`src/rtl/hog_pkg.sv`:
```
// Shared types and default widths for the HOG block-normalisation stage.
// The saturation helper keeps the divisor clamp consistent for any divisor width.
package hog_pkg;

   typedef enum logic [1:0] {
      ACCUM = 2'd0,
      NORM  = 2'd1,
      EMIT  = 2'd2
   } state_e;

   localparam int BIN_W_DEF      = 9;
   localparam int B_W_DEF        = 9;
   localparam int N_BINS_DEF     = 36;
   localparam int SUM_W_DEF      = 15;
   localparam int NORM_SHIFT_DEF = 5;

   function automatic int sat_max(input int b_w);
      return (1 << (b_w - 1)) - 1;
   endfunction

   localparam int NORM_SAT = sat_max(B_W_DEF);

endpackage

```
`src/rtl/hog_bin_buffer.sv`:
```
// N_BINS x BIN_W register file: synchronous write, combinational read.
// Holds one block while its norm is computed and the bins are streamed out.
module hog_bin_buffer #(
   parameter int BIN_W  = 9,
   parameter int N_BINS = 36,
   parameter int IDX_W  = 6
) (
   input  logic             clk,
   input  logic             we_i,
   input  logic [IDX_W-1:0] waddr_i,
   input  logic [BIN_W-1:0] wdata_i,
   input  logic [IDX_W-1:0] raddr_i,
   output logic [BIN_W-1:0] rdata_o
);

   logic [BIN_W-1:0] mem_q [N_BINS];

   // NOTE: storage has no reset; every entry is rewritten before it is read.
   always_ff @(posedge clk) begin
      if (we_i) mem_q[waddr_i] <= wdata_i;
   end

   assign rdata_o = mem_q[raddr_i];

endmodule

```
`src/rtl/hog_block_norm.sv`:
```
// Buffers one HOG block, accumulates its L1 norm and streams each bin with the
// scaled, saturated, never-zero norm as a dividend/divisor pair.
module hog_block_norm
   import hog_pkg::*;
#(
   parameter int BIN_W      = BIN_W_DEF,
   parameter int B_W        = B_W_DEF,
   parameter int N_BINS     = N_BINS_DEF,
   parameter int SUM_W      = SUM_W_DEF,
   parameter int NORM_SHIFT = NORM_SHIFT_DEF
) (
   input  logic             clk,
   input  logic             rst_n,
   input  logic             in_valid,
   output logic             in_ready,
   input  logic [BIN_W-1:0] in_bin,
   output logic             out_valid,
   input  logic             out_ready,
   output logic [BIN_W-1:0] out_a,
   output logic [B_W-1:0]   out_b,
   output logic             out_last
);

   localparam int               IDX_W    = (N_BINS > 1) ? $clog2(N_BINS) : 1;
   localparam logic [IDX_W-1:0] LAST_IDX = IDX_W'(N_BINS - 1);
   localparam logic [SUM_W:0]   SAT      = (SUM_W + 1)'(sat_max(B_W));

   state_e             state_q, state_d;
   logic [IDX_W-1:0]   idx_q, idx_d;
   logic [SUM_W-1:0]   sum_q, sum_d;
   logic [B_W-1:0]     norm_q, norm_d;
   logic               out_valid_q, out_valid_d;
   logic [BIN_W-1:0]   out_a_q, out_a_d;
   logic               out_last_q, out_last_d;

   logic               buf_we;
   logic [IDX_W-1:0]   buf_raddr;
   logic [BIN_W-1:0]   buf_rdata;
   logic [BIN_W-1:0]   mag;
   logic [SUM_W-1:0]   scaled;
   logic [SUM_W:0]     norm_wide;
   logic [B_W-1:0]     norm_sat;
   logic               in_fire;
   logic               out_fire;

   // Gated by rst_n so the very first edge after release can take a bin.
   assign in_ready = rst_n && (state_q == ACCUM);
   assign in_fire  = in_valid && in_ready;
   assign out_fire = out_valid_q && out_ready;

   // Magnitude as unsigned BIN_W bits: -2^(BIN_W-1) maps to 2^(BIN_W-1).
   assign mag       = in_bin[BIN_W-1] ? ((~in_bin) + BIN_W'(1)) : in_bin;
   assign scaled    = sum_q >> NORM_SHIFT;
   assign norm_wide = {1'b0, scaled} + (SUM_W + 1)'(1);
   assign norm_sat  = (norm_wide > SAT) ? SAT[B_W-1:0] : norm_wide[B_W-1:0];

   hog_bin_buffer #(
      .BIN_W  (BIN_W),
      .N_BINS (N_BINS),
      .IDX_W  (IDX_W)
   ) u_buffer (
      .clk     (clk),
      .we_i    (buf_we),
      .waddr_i (idx_q),
      .wdata_i (in_bin),
      .raddr_i (buf_raddr),
      .rdata_o (buf_rdata)
   );

   // NOTE: every output of this block is assigned a default first, so no latches.
   always_comb begin
      state_d     = state_q;
      idx_d       = idx_q;
      sum_d       = sum_q;
      norm_d      = norm_q;
      out_valid_d = out_valid_q;
      out_a_d     = out_a_q;
      out_last_d  = out_last_q;
      buf_we      = 1'b0;
      buf_raddr   = '0;

      unique case (state_q)
         ACCUM: begin
            if (in_fire) begin
               buf_we = 1'b1;
               sum_d  = sum_q + SUM_W'(mag);
               if (idx_q == LAST_IDX) begin
                  idx_d   = '0;
                  state_d = NORM;
               end else begin
                  idx_d = idx_q + IDX_W'(1);
               end
            end
         end
         NORM: begin
            norm_d      = norm_sat;
            sum_d       = '0;
            idx_d       = '0;
            out_valid_d = 1'b1;
            out_a_d     = buf_rdata;
            out_last_d  = (N_BINS == 1);
            state_d     = EMIT;
         end
         EMIT: begin
            // Output registers preload the next bin so they change only on a handshake.
            if (out_fire) begin
               if (out_last_q) begin
                  out_valid_d = 1'b0;
                  out_last_d  = 1'b0;
                  idx_d       = '0;
                  state_d     = ACCUM;
               end else begin
                  buf_raddr  = idx_q + IDX_W'(1);
                  idx_d      = idx_q + IDX_W'(1);
                  out_a_d    = buf_rdata;
                  out_last_d = ((idx_q + IDX_W'(1)) == LAST_IDX);
               end
            end
         end
         default: state_d = ACCUM;
      endcase
   end

   // NOTE: state registers use non-blocking assignments so all update together.
   always_ff @(posedge clk or negedge rst_n) begin
      if (!rst_n) begin
         state_q     <= ACCUM;
         idx_q       <= '0;
         sum_q       <= '0;
         norm_q      <= '0;
         out_valid_q <= 1'b0;
         out_a_q     <= '0;
         out_last_q  <= 1'b0;
      end else begin
         state_q     <= state_d;
         idx_q       <= idx_d;
         sum_q       <= sum_d;
         norm_q      <= norm_d;
         out_valid_q <= out_valid_d;
         out_a_q     <= out_a_d;
         out_last_q  <= out_last_d;
      end
   end

   assign out_valid = out_valid_q;
   assign out_a     = out_a_q;
   assign out_b     = norm_q;
   assign out_last  = out_last_q;

endmodule

```
`config.mk`:
```
export PLATFORM = asap7
export DESIGN_NAME = hog_block_norm
export DESIGN_NICKNAME = d
export VERILOG_FILES = /design/src/rtl/hog_pkg.sv /design/src/rtl/hog_bin_buffer.sv /design/src/rtl/hog_block_norm.sv
export SDC_FILE = /design/constraint.sdc
export NUM_CORES = 1
export LEC_CHECK = 0
export ABC_AREA = 1
export CORE_MARGIN = 1
export CORE_UTILIZATION = 60
export CORNER = TC
export DETAILED_ROUTE_END_ITERATION = 8
export DONT_BUFFER_PORTS = 1
export PLACE_DENSITY_LB_ADDON = 0.1
export SYNTH_ARGS = -nofsm -noshare
export SYNTH_HDL_FRONTEND = slang
export SYNTH_SLANG_ARGS = --single-unit
```
`constraint.sdc`:
```
# times in ps, capacitances in fF
create_clock -name clk -period 580 [get_ports clk]
set_input_delay 116 -clock clk [delete_from_list [all_inputs] [get_ports clk]]
set_output_delay 116 -clock clk [all_outputs]
set_load 0.5 [all_outputs]
```
Yosys cells after proc, flatten, opt, wreduce, memory -nomap -nowiden
Memory sizes are Yosys's and may differ from the RTL's.
Index checks and enable logic that the tools add are counted.
{ "totals": {"mem_bits_rw": 324, "mem_bits_ro": 0, "mem_count": 1, "latch_bits": 0, "ff_bits": 43, "out_inout_bits": 21} }
{ "memory_table": {"columns": ["name", "depth", "word_bits", "rd", "rd_ports_with_merged_regs", "wr", "line_no", "rtl"], "rows": [
  ["u_buffer.mem_q", 36, 9, 1, 0, 1, "hog_bin_buffer.sv:16", "logic [BIN_W-1:0] mem_q [N_BINS];"]
]} }
{ "classes": {"reduce_logical": 13, "add_sub_neg": 4, "order_cmp": 1, "n_mul": 0, "bitwise": 1, "n_div": 0, "eq_ne": 9, "shift": 0, "n_mux": 29} }
{ "op_table": {"columns": ["operator", "count"], "rows": [
  ["$mux 6", 6],
  ["$mux 9", 4],
  ["$pmux 15 s2", 1],
  ["$pmux 6 s3", 1],
  ["$pmux 9 s2", 1],
  ["$add 15x9->15", 1],
  ["$mux 15", 1],
  ["$eq 6x6->1 const B", 2],
  ["$add 10x1->11 const B", 1],
  ["$gt 11x8->1 const B", 1],
  ["$add 9x1->9 const B", 1],
  ["$not 9->9", 1],
  ["$reduce_and 3->1", 3],
  ["$mux 1", 8],
  ["$mux 2", 4],
  ["$ne 2x2->1 const B", 4],
  ["$add 6x1->6 const B", 1],
  ["$pmux 2 s3", 1],
  ["$pmux 1 s2", 2],
  ["$reduce_and 2->1", 2],
  ["$reduce_and 4->1", 1],
  ["$reduce_bool 2->1", 2],
  ["$logic_and 1x1->1", 3],
  ["$reduce_bool 3->1", 1],
  ["4 further kinds", 4]
]} }

Longest topological paths before layout
Gate-level depths: netlist of run 1.
An unclocked memory read counts as a cell.
{ "logic_depth": {"word_depth": 8, "mapped_depth": 16} }

Cells and area by module
Synthesis of run 1 repeated with hierarchy kept, for this count alone.
{ "hier_totals": {"hier_cells": 2161, "hier_area_um2": 284.354} }
{ "modules_own_cells": {"columns": ["module", "n_inst", "area_per_inst_um2", "seq_area_each_um2", "cells_per_inst"], "rows": [
  ["hog_bin_buffer", 1, 239.170, 94.478, 1805],
  ["hog_block_norm", 1, 45.183, 15.921, 356]
]} }

Worst setup path before layout of run 1
No wires, ideal clock.
{ "synth_timing": {"path_kind": "input-to-reg", "start": "in in_bin[8]", "end": "reg sum_q[9]", "path_buffers": 2, "arrival_ps": 430.7, "slack_ps": 127.3, "setup_ps": 22.0, "stages": 13, "required_ps": 558.0, "path_cell_list": "BUFx2 > BUFx2 > OA21x2 > FAx1 > INVx1 > FAx1 > NAND3x1 > OAI21x1 > NAND3x1 > AOI21x1 > NAND2x1 > INVx1 > NOR2x1"} }
{ "synth_via": {"elab_chain_len": 6} }
{ "synth_rtl": {"columns": ["item", "line_no", "rtl"], "rows": [
  ["start: declaration", "hog_block_norm.sv:16", "input logic [BIN_W-1:0] in_bin,"],
  ["$not 9->9", "hog_block_norm.sv:52", "assign mag = in_bin[BIN_W-1] ? ((~in_bin) + BIN_W'(1)) : in_bin;"],
  ["$add 9x1->9", "hog_block_norm.sv:52", null],
  ["$mux 9 (*)", "hog_block_norm.sv:52", null],
  ["$add 15x9->15 (*)", "hog_block_norm.sv:86", "sum_d = sum_q + SUM_W'(mag);"],
  ["$mux 15 (*)", "hog_block_norm.sv:84", "if (in_fire) begin"],
  ["$pmux 15 s2 (*)", "hog_block_norm.sv:82", "unique case (state_q)"],
  ["end signal: assignment", "hog_block_norm.sv:137", "sum_q <= sum_d;"],
  ["end: declaration", "hog_block_norm.sv:30", "logic [SUM_W-1:0] sum_q, sum_d;"]
]} }
Every way passes the cells marked *; elsewhere a longest branch is shown, timed or not. The select of a mux whose other input is x is not followed.
A chain may end at the register's enable or synchronous reset.

Worst setup path in the final report of run 1
{ "layout_timing": {"start": "reg state_q[1]", "end": "reg out_a_q[8], in the netlist out_a[8]"} }
{ "layout_via": {"elab_chain_len": 6, "word_cells_on_any_way": 11, "classes_between": "eq/ne: 4; mux: 4; reduce/logical: 2; memory: 1"} }
{ "layout_rtl": {"columns": ["item", "line_no", "rtl"], "rows": [
  ["start: declaration", "hog_block_norm.sv:28", "state_e state_q, state_d;"],
  ["start signal: assignment", "hog_block_norm.sv:135", "state_q <= state_d;"],
  ["$eq 2x2->1", "hog_block_norm.sv:82", null],
  ["$mux 6", "hog_block_norm.sv:82", null],
  ["$mem_v2 36x9", null, null],
  ["$mux 9", "hog_block_norm.sv:107", "if (out_last_q) begin"],
  ["$mux 9", "hog_block_norm.sv:106", "if (out_fire) begin"],
  ["$pmux 9 s2", "hog_block_norm.sv:82", null],
  ["end signal: assignment", "hog_block_norm.sv:140", "out_a_q <= out_a_d;"],
  ["end: declaration", "hog_block_norm.sv:33", "logic [BIN_W-1:0] out_a_q, out_a_d;"]
]} }
Parallel ways exist; a longest one is shown, timed or not. The select of a mux whose other input is x is not followed.

==> reports/results.txt, run 1 <==
worst slack at placement - 77.4 ps
Sw Ratio - 39.2%
largest family of logic cells by synthesized area - compound AO/OA/AOI/OAI gates
hold path depth - 1
hold crit path type - input pin to flip-flop
clock power share - 25.0%
fin. max-slew vios - 0
R2R cell count - 12
final worst path period need - 503 ps
vias in the first global route - 16.1k
Rel. slew slack - 18.3%
post-route insts no fill - 2271
period utilization - 86.7%
final core utilization - 62.6%
drt via density - 8.12
Reg clk slew, reported paths - 16 ps
MaxCap Viol Count - 0
GPL Wtd Cong - 0.594
top cells by area, synth - DFFHQNx1 35%, AO21x1 11%, NAND2x1 8.6%
die area - 541 um2
Adder-Cell Fraction of Synth Area - 0.150%
outcome - completed
Top Ports - 34
Synth top area share - 34.8%
Peak Freq - 1990 MHz
Reg2Reg Setup Slack - 77 ps
Hold Startpoint - in_bin[3]
CP endpoint kind - flip-flop
Setup CP Type - flip-flop to flip-flop
most frequent cells in the layout - 341 x AO21x1, 324 x DFFHQNx1, 267 x NAND2x1
Worst Hold End - u_buffer.mem_q[21][3]
worst r2r src - state_q[1]
cell count after placement - 2188
Clock Path Buffers - 3
core area - 447 um2
Post-Route Skew - 7.45 ps
final setup margin - 77.3 ps
Seq/Total Area, Yosys - 40.7%
RSZ-0062 raised after global routing - no
Crit path required time - 663 ps
CTS root buffer - BUFx4
share of cells above drive strength 1 - 18.5%
combinational power share - 44.0%
part of the power in registers - 31.0%
Mapped Cells - 2124
Total Routing Usage GR - 13.6%
critical path arrival - 586 ps
Sink Count - 366
worst slew pin tran - 261 ps
dpl hpwl - 3.84 mm
Net Sw Power - 1.03 mW
Die H - 23.3 um
largest area contributor in the netlist - DFFHQNx1
crit-path max FO - 15
IR drop worst, VDD - 5.33 mV
first-pass GRT wire length - 9.20 mm
post-synthesis cell area - 271 um2
Mean Syn Cell Area - 0.128 um2
simple-gate area share of the yosys netlist - 21.9%
Synth Register Bits - 366
first drt pass iteration count - 4
GRT Residual Overflow - 0
detailed-route via count - 18.4k
hold_ws - 17.4 ps
DRT antenna net count - 0
Synth async-reset ratio - 11.5%
Layout Nets - 2095
PwrDens - 9360 nW/um2
critical path startpoint category - flip-flop
DRC Markers - 0
internal power - 1.59 mW
Yosys warnings - 1
Final Hold Fails - 0
worst r2r dst - out_a[8]
Antenna diodes - 0
H-tree Lvls - 2
Placed Area - 268 um2
setup violators final - 0
Distinct cells, synth - 38
row count - 78
P&R area growth vs syn - 3.13%
XOR/XNOR Fraction of Synth Area - 0.591%
CTS Buf Count - 45
wire per inst - 2.68 um
Post-synth top flop - DFFHQNx1
die width - 23.3 um
total power - 2.62 mW
final WL - 6.08 mm
Initial Util - 60.7%
most common cell after layout, fill and taps aside - AO21x1
setup_tns - 0 ps
Clk Latency, worst-skew pair - 106 ps
Port Buf Inserts - 0
CTS tree - done
P_leak - 251 nW
Final Cell Area - 280 um2
largest net degree at the start of global routing - 87
compound-gate portion of the synthesized area - 30.2%
DRT iter0 DRCs - 345
worst max-delay path, stage by stage, from the launching register on:
cell and delay, ps:
DFFASRHQNx1 71, INVx2 19, AND3x1 39, NAND2x2 36, BUFx3 43, INVx1 46
AND2x4 40, INVx1 65, AOI21x1 37, AOI21x1 21, NAND2x1 24, NAND2x1 13
AOI21x1 13
repair_timing:
| item | CTS | global route |
|---|---|---|
| hold buffers | 1 | 0 |
| hold endpoints to repair | 42 | 0 |
| setup endpoints to repair | 0 | 0 |
| gates resized for setup | 0 | 0 |
| setup buffers | 0 | 0 |
how the worst max path moves through the flow:
stage | depth (start not counted) | slack, ps | end | start
floorplan | 13 | 127 | sum_q[9] | in_bin[8]
global placement | 11 | 77 | out_a[8] | out_ready
detailed placement | 11 | 77 | out_a[8] | out_ready
CTS | 12 | 88 | out_a[8] | state_q[1]
global route | 12 | 63 | out_a[8] | state_q[1]
finish | 12 | 77 | out_a[8] | state_q[1]
power groups by stage:
stage	Clock, mW	Combinational, mW	Sequential (mW)
after global placement	0	1.14	0.834
after CTS	0.655	1.14	0.812
after detailed placement	0	1.14	0.834
after floorplan	0	1.02	0.824
after global routing	0.682	1.20	0.813
final	0.654	1.15	0.812
final cells by class:
class | count | area, um2
sequential | 366 | 110
timing repair buffer | 17 | 1.76
inverter | 131 | 6.04
tap | 156 | 4.55
clock inverter | 3 | 0.219
fill | 2398 | 167
clock buffer | 79 | 11.8
multi-input combinational | 1476 | 143
tie | 43 | 1.88
registers in the layout, summed over array words and instances (netlist names):
register	count
idx_q	6
out_a	9
out_b	8
out_last	1
out_valid	1
state_q	2
sum_q	15
u_buffer.mem_q	324
routing by layer:
layer  up-vias  track usage [%]  routed length, um
M1        6896                -                  -
M2       10300             33.8               2370
M3        1174             27.2               2940
M4          80             2.95                667
M5           0             2.15                102
M6           0                0                  0
M7           -                0                  0
kinds of logic (layout without fill, tap and decap cells):
| group | count (synthesis) | count (layout) |
|---|---|---|
| buffers and inverters | 280 | 230 |
| AOI/OAI and AO/OA | 805 | 805 |
| and+or+nand+nor | 659 | 659 |
| adders and majority gates | 2 | 2 |
| DFF | 366 | 366 |
| other | 2 | 43 |
| xor gates and xnor gates | 10 | 10 |
cell usage after synthesis (24+ instances only):
library cell	instances
INVx1	116
AO21x1	341
OAI21x1	70
BUFx3	24
DFFASRHQNx1	42
AND3x1	26
NOR2x1	259
AOI21x1	175
NAND2x1	267
AND2x2	59
BUFx2	119
OA21x2	185
DFFHQNx1	324
(Power assumes the default switching activity.)
==> run 2: changes to the inputs <==
--- a/config.mk
+++ b/config.mk
@@ -5,7 +5,7 @@
 export SDC_FILE = /design/constraint.sdc
 export NUM_CORES = 1
 export LEC_CHECK = 0
-export ABC_AREA = 1
+export ABC_AREA = 0
 export CORE_MARGIN = 1
 export CORE_UTILIZATION = 60
 export CORNER = TC
==> constraint.sdc (replaced) <==
# times in ps, capacitances in fF
create_clock -name clk -period 530 [get_ports clk]
set_input_delay 106 -clock clk [delete_from_list [all_inputs] [get_ports clk]]
set_output_delay 106 -clock clk [all_outputs]
set_load 0.5 [all_outputs]
==> run 2 against run 1 <==
Against the previous run: clock-buffer cell count down 2; clock skew up 1.3 ps; combinational power up 14%; sequential power up 92%; utilization down 0.55 points; design area down 3.4%; critical endpoint is now out_a[5]; area after synthesis down 2.6%; hold slack worse by 7.9 ps; global-route usage down 0.54 points; synthesized cell count down 4.8%.
==> reports/results.txt, run 2 <==
DRC Markers - 0
Post-Route Skew - 8.76 ps
Crit path required time - 614 ps
Setup CP Type - flip-flop to flip-flop
area of the multi-input gates - 137 um2
first-pass GRT wire length - 8.83 mm
Mean Syn Cell Area - 0.131 um2
largest area contributor in the netlist - DFFHQNx1
combinational power share - 37.0%
vias in the first global route - 15.8k
most frequent cells in the layout - 459 x AO21x1, 324 x DFFHQNx1, 321 x NOR2x1
M3 Resource Use GR - 25.6%
Worst Hold End - u_buffer.mem_q[35][0]
Synth async-reset ratio - 11.5%
RSZ-0062 raised after global routing - no
Distinct cells, synth - 43
grt M4 use - 3.19%
final WL - 5.84 mm
Reg2Reg Setup Slack - 69 ps
Peak Freq - 2170 MHz
Clock Path Buffers - 3
core area - 436 um2
critical path startpoint category - flip-flop
Top Ports - 34
fin. max-slew vios - 0
outcome - completed
Layout Nets - 1960
IR drop worst, VDD - 5.55 mV
Port Buf Inserts - 0
Antenna diodes - 0
top cells by area, synth - DFFHQNx1 36%, AO21x1 15%, NOR2x1 11%
cell count after placement - 2052
clock power share - 19.0%
CTS tree - done
CTS root buffer - BUFx4
worst r2r src - state_q[1]
post-route insts no fill - 2134
DRT iter0 DRCs - 670
Synth top area share - 35.7%
final worst path period need - 461 ps
Net Sw Power - 1.12 mW
first drt pass iteration count - 5
part of the power in registers - 44.0%
Reg clk slew, reported paths - 16 ps
largest net degree at the start of global routing - 56
H-tree Lvls - 2
most common cell after layout, fill and taps aside - AO21x1
setup violators final - 0
P&R area growth vs syn - 2.26%
wire per inst - 2.74 um
post-synthesis cell area - 264 um2
Largest register FFs - 324
Reg with most FFs - u_buffer.mem_q
critical path arrival - 545 ps
CP endpoint kind - flip-flop
hold path depth - 1
DRT antenna net count - 0
crit-path max FO - 54
detailed-route via count - 18.4k
R2R cell count - 11
MaxCap Viol Count - 0
Post-synth top cells - 459 x AO21x1, 324 x DFFHQNx1, 321 x NOR2x1
Initial Util - 60.7%
Mapped Cells - 2022
Clk Latency, worst-skew pair - 106 ps
cts repair resizes - 0
Reg area - 110 um2
die area - 529 um2
Synth Register Bits - 366
drt via density - 8.60
final core utilization - 62.1%
most common cell in the netlist - AO21x1
Final Hold Fails - 0
PwrDens - 13100 nW/um2
FILL cells - 2258
GPL Wtd Cong - 0.603
hold crit path type - input pin to flip-flop
die width - 23.0 um
setup_tns - 0 ps
Rel. slew slack - 39.8%
Seq/Total Area, Yosys - 41.8%
worst slew pin tran - 193 ps
worst r2r dst - out_a[5]
internal power - 2.43 mW
M2 usage - 33.0%
row count - 77
dpl hpwl - 3.60 mm
period utilization - 87.0%
Sw Ratio - 31.5%
gr busiest metal - M2
P_leak - 225 nW
GRT Residual Overflow - 0
Hold Startpoint - in_bin[0]
Die H - 23.0 um
share of cells above drive strength 1 - 19.2%
CTS Buf Count - 44
Sink Count - 366
Yosys warnings - 1
Total Routing Usage GR - 13.0%
Post-synth top flop - DFFHQNx1
## run 2: cell types whose count changed after synthesis, moves of 62 or more
cell / before / now
AOI21x1: 175 / 10
AO21x1: 341 / 459
OA211x2: 3 / 69
BUFx2: 119 / 191
NOR2x1: 259 / 321
NAND2x1: 267 / 39
AND3x1: 26 / 121
INVx1: 116 / 51
OA21x2: 185 / 83
## run 2: worst max-delay path by stage
| stage | from | endpoint | depth (start not counted) |
|---|---|---|---|
| 2_1_floorplan | in_bin[8] | sum_q[11] | 14 |
| 3_3_place_gp | in_bin[8] | sum_q[11] | 12 |
| 3_5_place_dp | in_bin[8] | sum_q[11] | 12 |
| 4_1_cts | state_q[1] | out_a[8] | 11 |
| 5_1_grt | state_q[1] | out_a[5] | 11 |
| 6_report | state_q[1] | out_a[5] | 11 |
## run 2: layout make-up
cell class	count	area share, %
Clock buffer	77	4.05
Clock inverter	4	0.0971
Inverter	52	0.847
Multi-Input combinational cell	1406	50.7
Sequential cell	366	40.8
Tap cell	154	1.66
Tie cell	43	0.696
Timing Repair Buffer	32	1.09
## run 2: through the flow
stage | hold slack, ps | power, mW | worst slack [ps] | area, um2
floorplan | 55.1 | 2.75 | 2.78 | 266
global placement | 56.8 | 2.87 | 42.7 | 259
detailed placement | 57.1 | 2.88 | 40.7 | 259
CTS | 5.66 | 3.54 | 79.6 | 270
global route | 2.15 | 3.65 | 57.6 | 270
finish | 9.59 | 3.55 | 69.2 | 270
## run 2: worst max-delay path, cell delays in order, from the launching register on
cell	delay, ps
DFFASRHQNx1	82
INVx1	28
AND5x2	54
BUFx10	42
BUFx3	44
NAND2x1	27
AO221x1	37
AO21x1	23
AND2x2	24
AOI21x1	16
AO21x1	26
AO21x1	20
## run 2: per-layer routing
layer | wire (um) | share of wire, % | up-vias
M4 | 713 | 12 | 94
M2 | 2240 | 38 | 10200
M3 | 2780 | 48 | 1210
M5 | 100 | 1.7 | 0
M7 | 0 | 0 | -
M6 | 0 | 0 | 0
M1 | - | - | 6894
## run 2: cell families (layout without fill, tap and decap cells)
group	Yosys count	count (layout)	synth area share [%]
buf+inv	248	165	6.34
flops	366	366	41.8
fa+ha+maj	7	7	0.403
simple gates	621	621	20.9
xor+xnor	21	21	1.27
compound gates	757	757	29.3
other cells	2	43	0.0331
## run 2: repair_timing
item                      CTS  global route
hold endpoints to repair   42             0
hold buffers                1             0
setup buffers               0             0
## run 2: power by group through the flow
stage | clock network, mW | logic, mW | registers (mW)
6_report | 0.676 | 1.31 | 1.56
5_1_grt | 0.708 | 1.36 | 1.58
4_1_cts | 0.677 | 1.30 | 1.56
3_5_place_dp | 0 | 1.29 | 1.59
3_3_place_gp | 0 | 1.29 | 1.58
2_1_floorplan | 0 | 1.21 | 1.54
==> run 3: changes to the inputs <==
--- a/config.mk
+++ b/config.mk
@@ -7,11 +7,12 @@
 export LEC_CHECK = 0
 export ABC_AREA = 0
 export CORE_MARGIN = 1
-export CORE_UTILIZATION = 60
+export CORE_UTILIZATION = 54
 export CORNER = TC
 export DETAILED_ROUTE_END_ITERATION = 8
 export DONT_BUFFER_PORTS = 1
-export PLACE_DENSITY_LB_ADDON = 0.1
+export PLACE_DENSITY = 0.68
+export SLEW_MARGIN = 40
 export SYNTH_ARGS = -nofsm -noshare
 export SYNTH_HDL_FRONTEND = slang
 export SYNTH_SLANG_ARGS = --single-unit
==> run 3 against run 2 <==
Against the previous run: clock-buffer cell count is 44 lower; total power is 2.8% lower; worst setup slack worse by 24 ps; cell count is 2.0% lower; sequential power hardly changed; die area is 10% higher; largest power group unchanged; non-clock buffer count is 4 lower.
==> reports/results.txt, run 3 (synthesized netlist as in run 2, its figures left out) <==
period utilization - 91.5%
IR drop worst, VDD - 7.13 mV
CP peak stage delay - 81 ps
total power - 3.45 mW
Reg clk slew, reported paths - 17 ps
crit path launch - state_q[1]
Clk Latency, worst-skew pair - 92 ps
worst r2r dst - out_a[2]
CP Cell Sequence - INVx1, AND5x2, NAND2x1, BUFx6f, AO221x1, OA211x2, OR3x1, OA211x2, OR3x1, AOI22x1
FILL cells - 2453
wire per inst - 2.79 um
Net Sw Power - 1.10 mW
share of cells above drive strength 1 - 17.2%
Largest register FFs - 324
part of the power in registers - 45.2%
final WL - 5.85 mm
Sink Count - 366
CP endpoint kind - flip-flop
Crit path required time - 603 ps
critical path startpoint category - flip-flop
final worst path period need - 485 ps
Port Buf Inserts - 0
Total Routing Usage GR - 11.8%
P_leak - 222 nW
CTS Buf Count - 21
GRT Residual Overflow - 0
Reg2Reg Setup Slack - 45 ps
fin. max-slew vios - 0
DRT antenna net count - 0
top cell family by delay on the critical path - compound AO/OA/AOI/OAI gates
clock power share - 16.9%
row count - 81
most common cell after layout, fill and taps aside - AO21x1
Hold-fix buffers, CTS - 1
detailed-route via count - 18.1k
final setup margin - 45.1 ps
worst r2r src - state_q[1]
first-pass GRT wire length - 8.87 mm
most frequent cells in the layout - 459 x AO21x1, 324 x DFFHQNx1, 321 x NOR2x1
outcome - completed
slowest CP cell - DFFASRHQNx1
combinational power share - 37.9%
dpl hpwl - 3.56 mm
largest net degree at the start of global routing - 82
Sw Ratio - 31.9%
cell count along the critical path - 10
worst slew pin tran - 173 ps
setup violators final - 0
CP endpoint - out_a[2]
Top Ports - 34
GPL Wtd Cong - 0.592
Antenna diodes - 0
core area - 483 um2
Setup CP Type - flip-flop to flip-flop
Clock Path Buffers - 3
DRC Markers - 0
DRT iter0 DRCs - 484
first drt pass iteration count - 4
CTS tree - done
Final Hold Fails - 0
P&R area growth vs syn - 1.07%
die area - 582 um2
vias in the first global route - 15.7k
Worst Path Buf+Inv - 2
CTS root buffer - BUFx8
Post-Route Skew - 8.99 ps
internal power - 2.35 mW
Placed Area - 259 um2
worst slack at placement - 38.3 ps
R2R cell count - 10
die width - 24.1 um
H-tree Lvls - 1
cts repair resizes - 0
Layout Nets - 1933
crit-path max FO - 57
critical path arrival - 558 ps
setup_tns - 0 ps
Final Cell Area - 267 um2
Rel. slew slack - 46.1%
RSZ-0062 raised after global routing - no
PwrDens - 12900 nW/um2
Post-CTS Setup Inserts - 0
hold crit path type - input pin to flip-flop
drt via density - 8.67
Initial Util - 54.7%
Die H - 24.1 um
Peak Freq - 2060 MHz
MaxCap Viol Count - 0
Reg with most FFs - u_buffer.mem_q
[run 3: cell count changes in the layout (fill, tap and decap cells not counted)]
cell     before  now
BUFx8        40    3
BUFx16f       0   18
BUFx2        21    4
BUFx3        29   22
BUFx4         5    0
BUFx6f        1    5
BUFx4f        8    5
BUFx24        1    0
INVx1        52   51
INVx3         3    2
[run 3: through the flow]
step | hold WS, ps | utilization [%] | instances
finish | 23.1 | 55.3 | 2092
global route | 19.6 | 55.3 | 2092
CTS | 20.3 | 55.3 | 2092
detailed placement | 57.0 | 53.7 | 2056
global placement | 56.6 | 53.7 | 2056
floorplan | 55.1 | - | 2063
[run 3: cell type report]
type / instances / area [um2] / area share [%]
clock buffer: 33 / 7.79 / 2.91
clock inverter: 2 / 0.146 / 0.0546
inverter: 52 / 2.29 / 0.857
multi-input combinational: 1406 / 137 / 51.3
sequential: 366 / 110 / 41.3
tap: 162 / 4.72 / 1.77
tie: 43 / 1.88 / 0.704
timing repair buffer: 28 / 2.86 / 1.07
[run 3: power groups by stage]
stage / sequential (mW) / clock, mW / combinational (mW)
2_1_floorplan: 1.54 / 0 / 1.21
3_3_place_gp: 1.58 / 0 / 1.29
3_5_place_dp: 1.59 / 0 / 1.30
4_1_cts: 1.56 / 0.588 / 1.30
5_1_grt: 1.58 / 0.610 / 1.37
6_report: 1.56 / 0.582 / 1.31
[run 3: how the worst min path moves through the flow]
stage,from,to,slack (ps),depth (start not counted)
after floorplan,out_a[1],out_a[1],55,1
after global placement,out_b[5],out_b[5],57,1
after detailed placement,out_b[6],out_b[6],57,1
after CTS,in_bin[0],u_buffer.mem_q[35][0],20,1
after global routing,in_bin[0],u_buffer.mem_q[35][0],20,1
final,in_bin[0],u_buffer.mem_q[35][0],23,1
[run 3: metal layers]
metal / up-vias / global-route usage (%) / routed length [um]
M1: 6817 / - / -
M2: 10100 / 30.1 / 2330
M3: 1163 / 23.5 / 2770
M4: 79 / 2.35 / 654
M5: 0 / 1.60 / 89
M6: 0 / 0 / 0
M7: - / 0 / 0
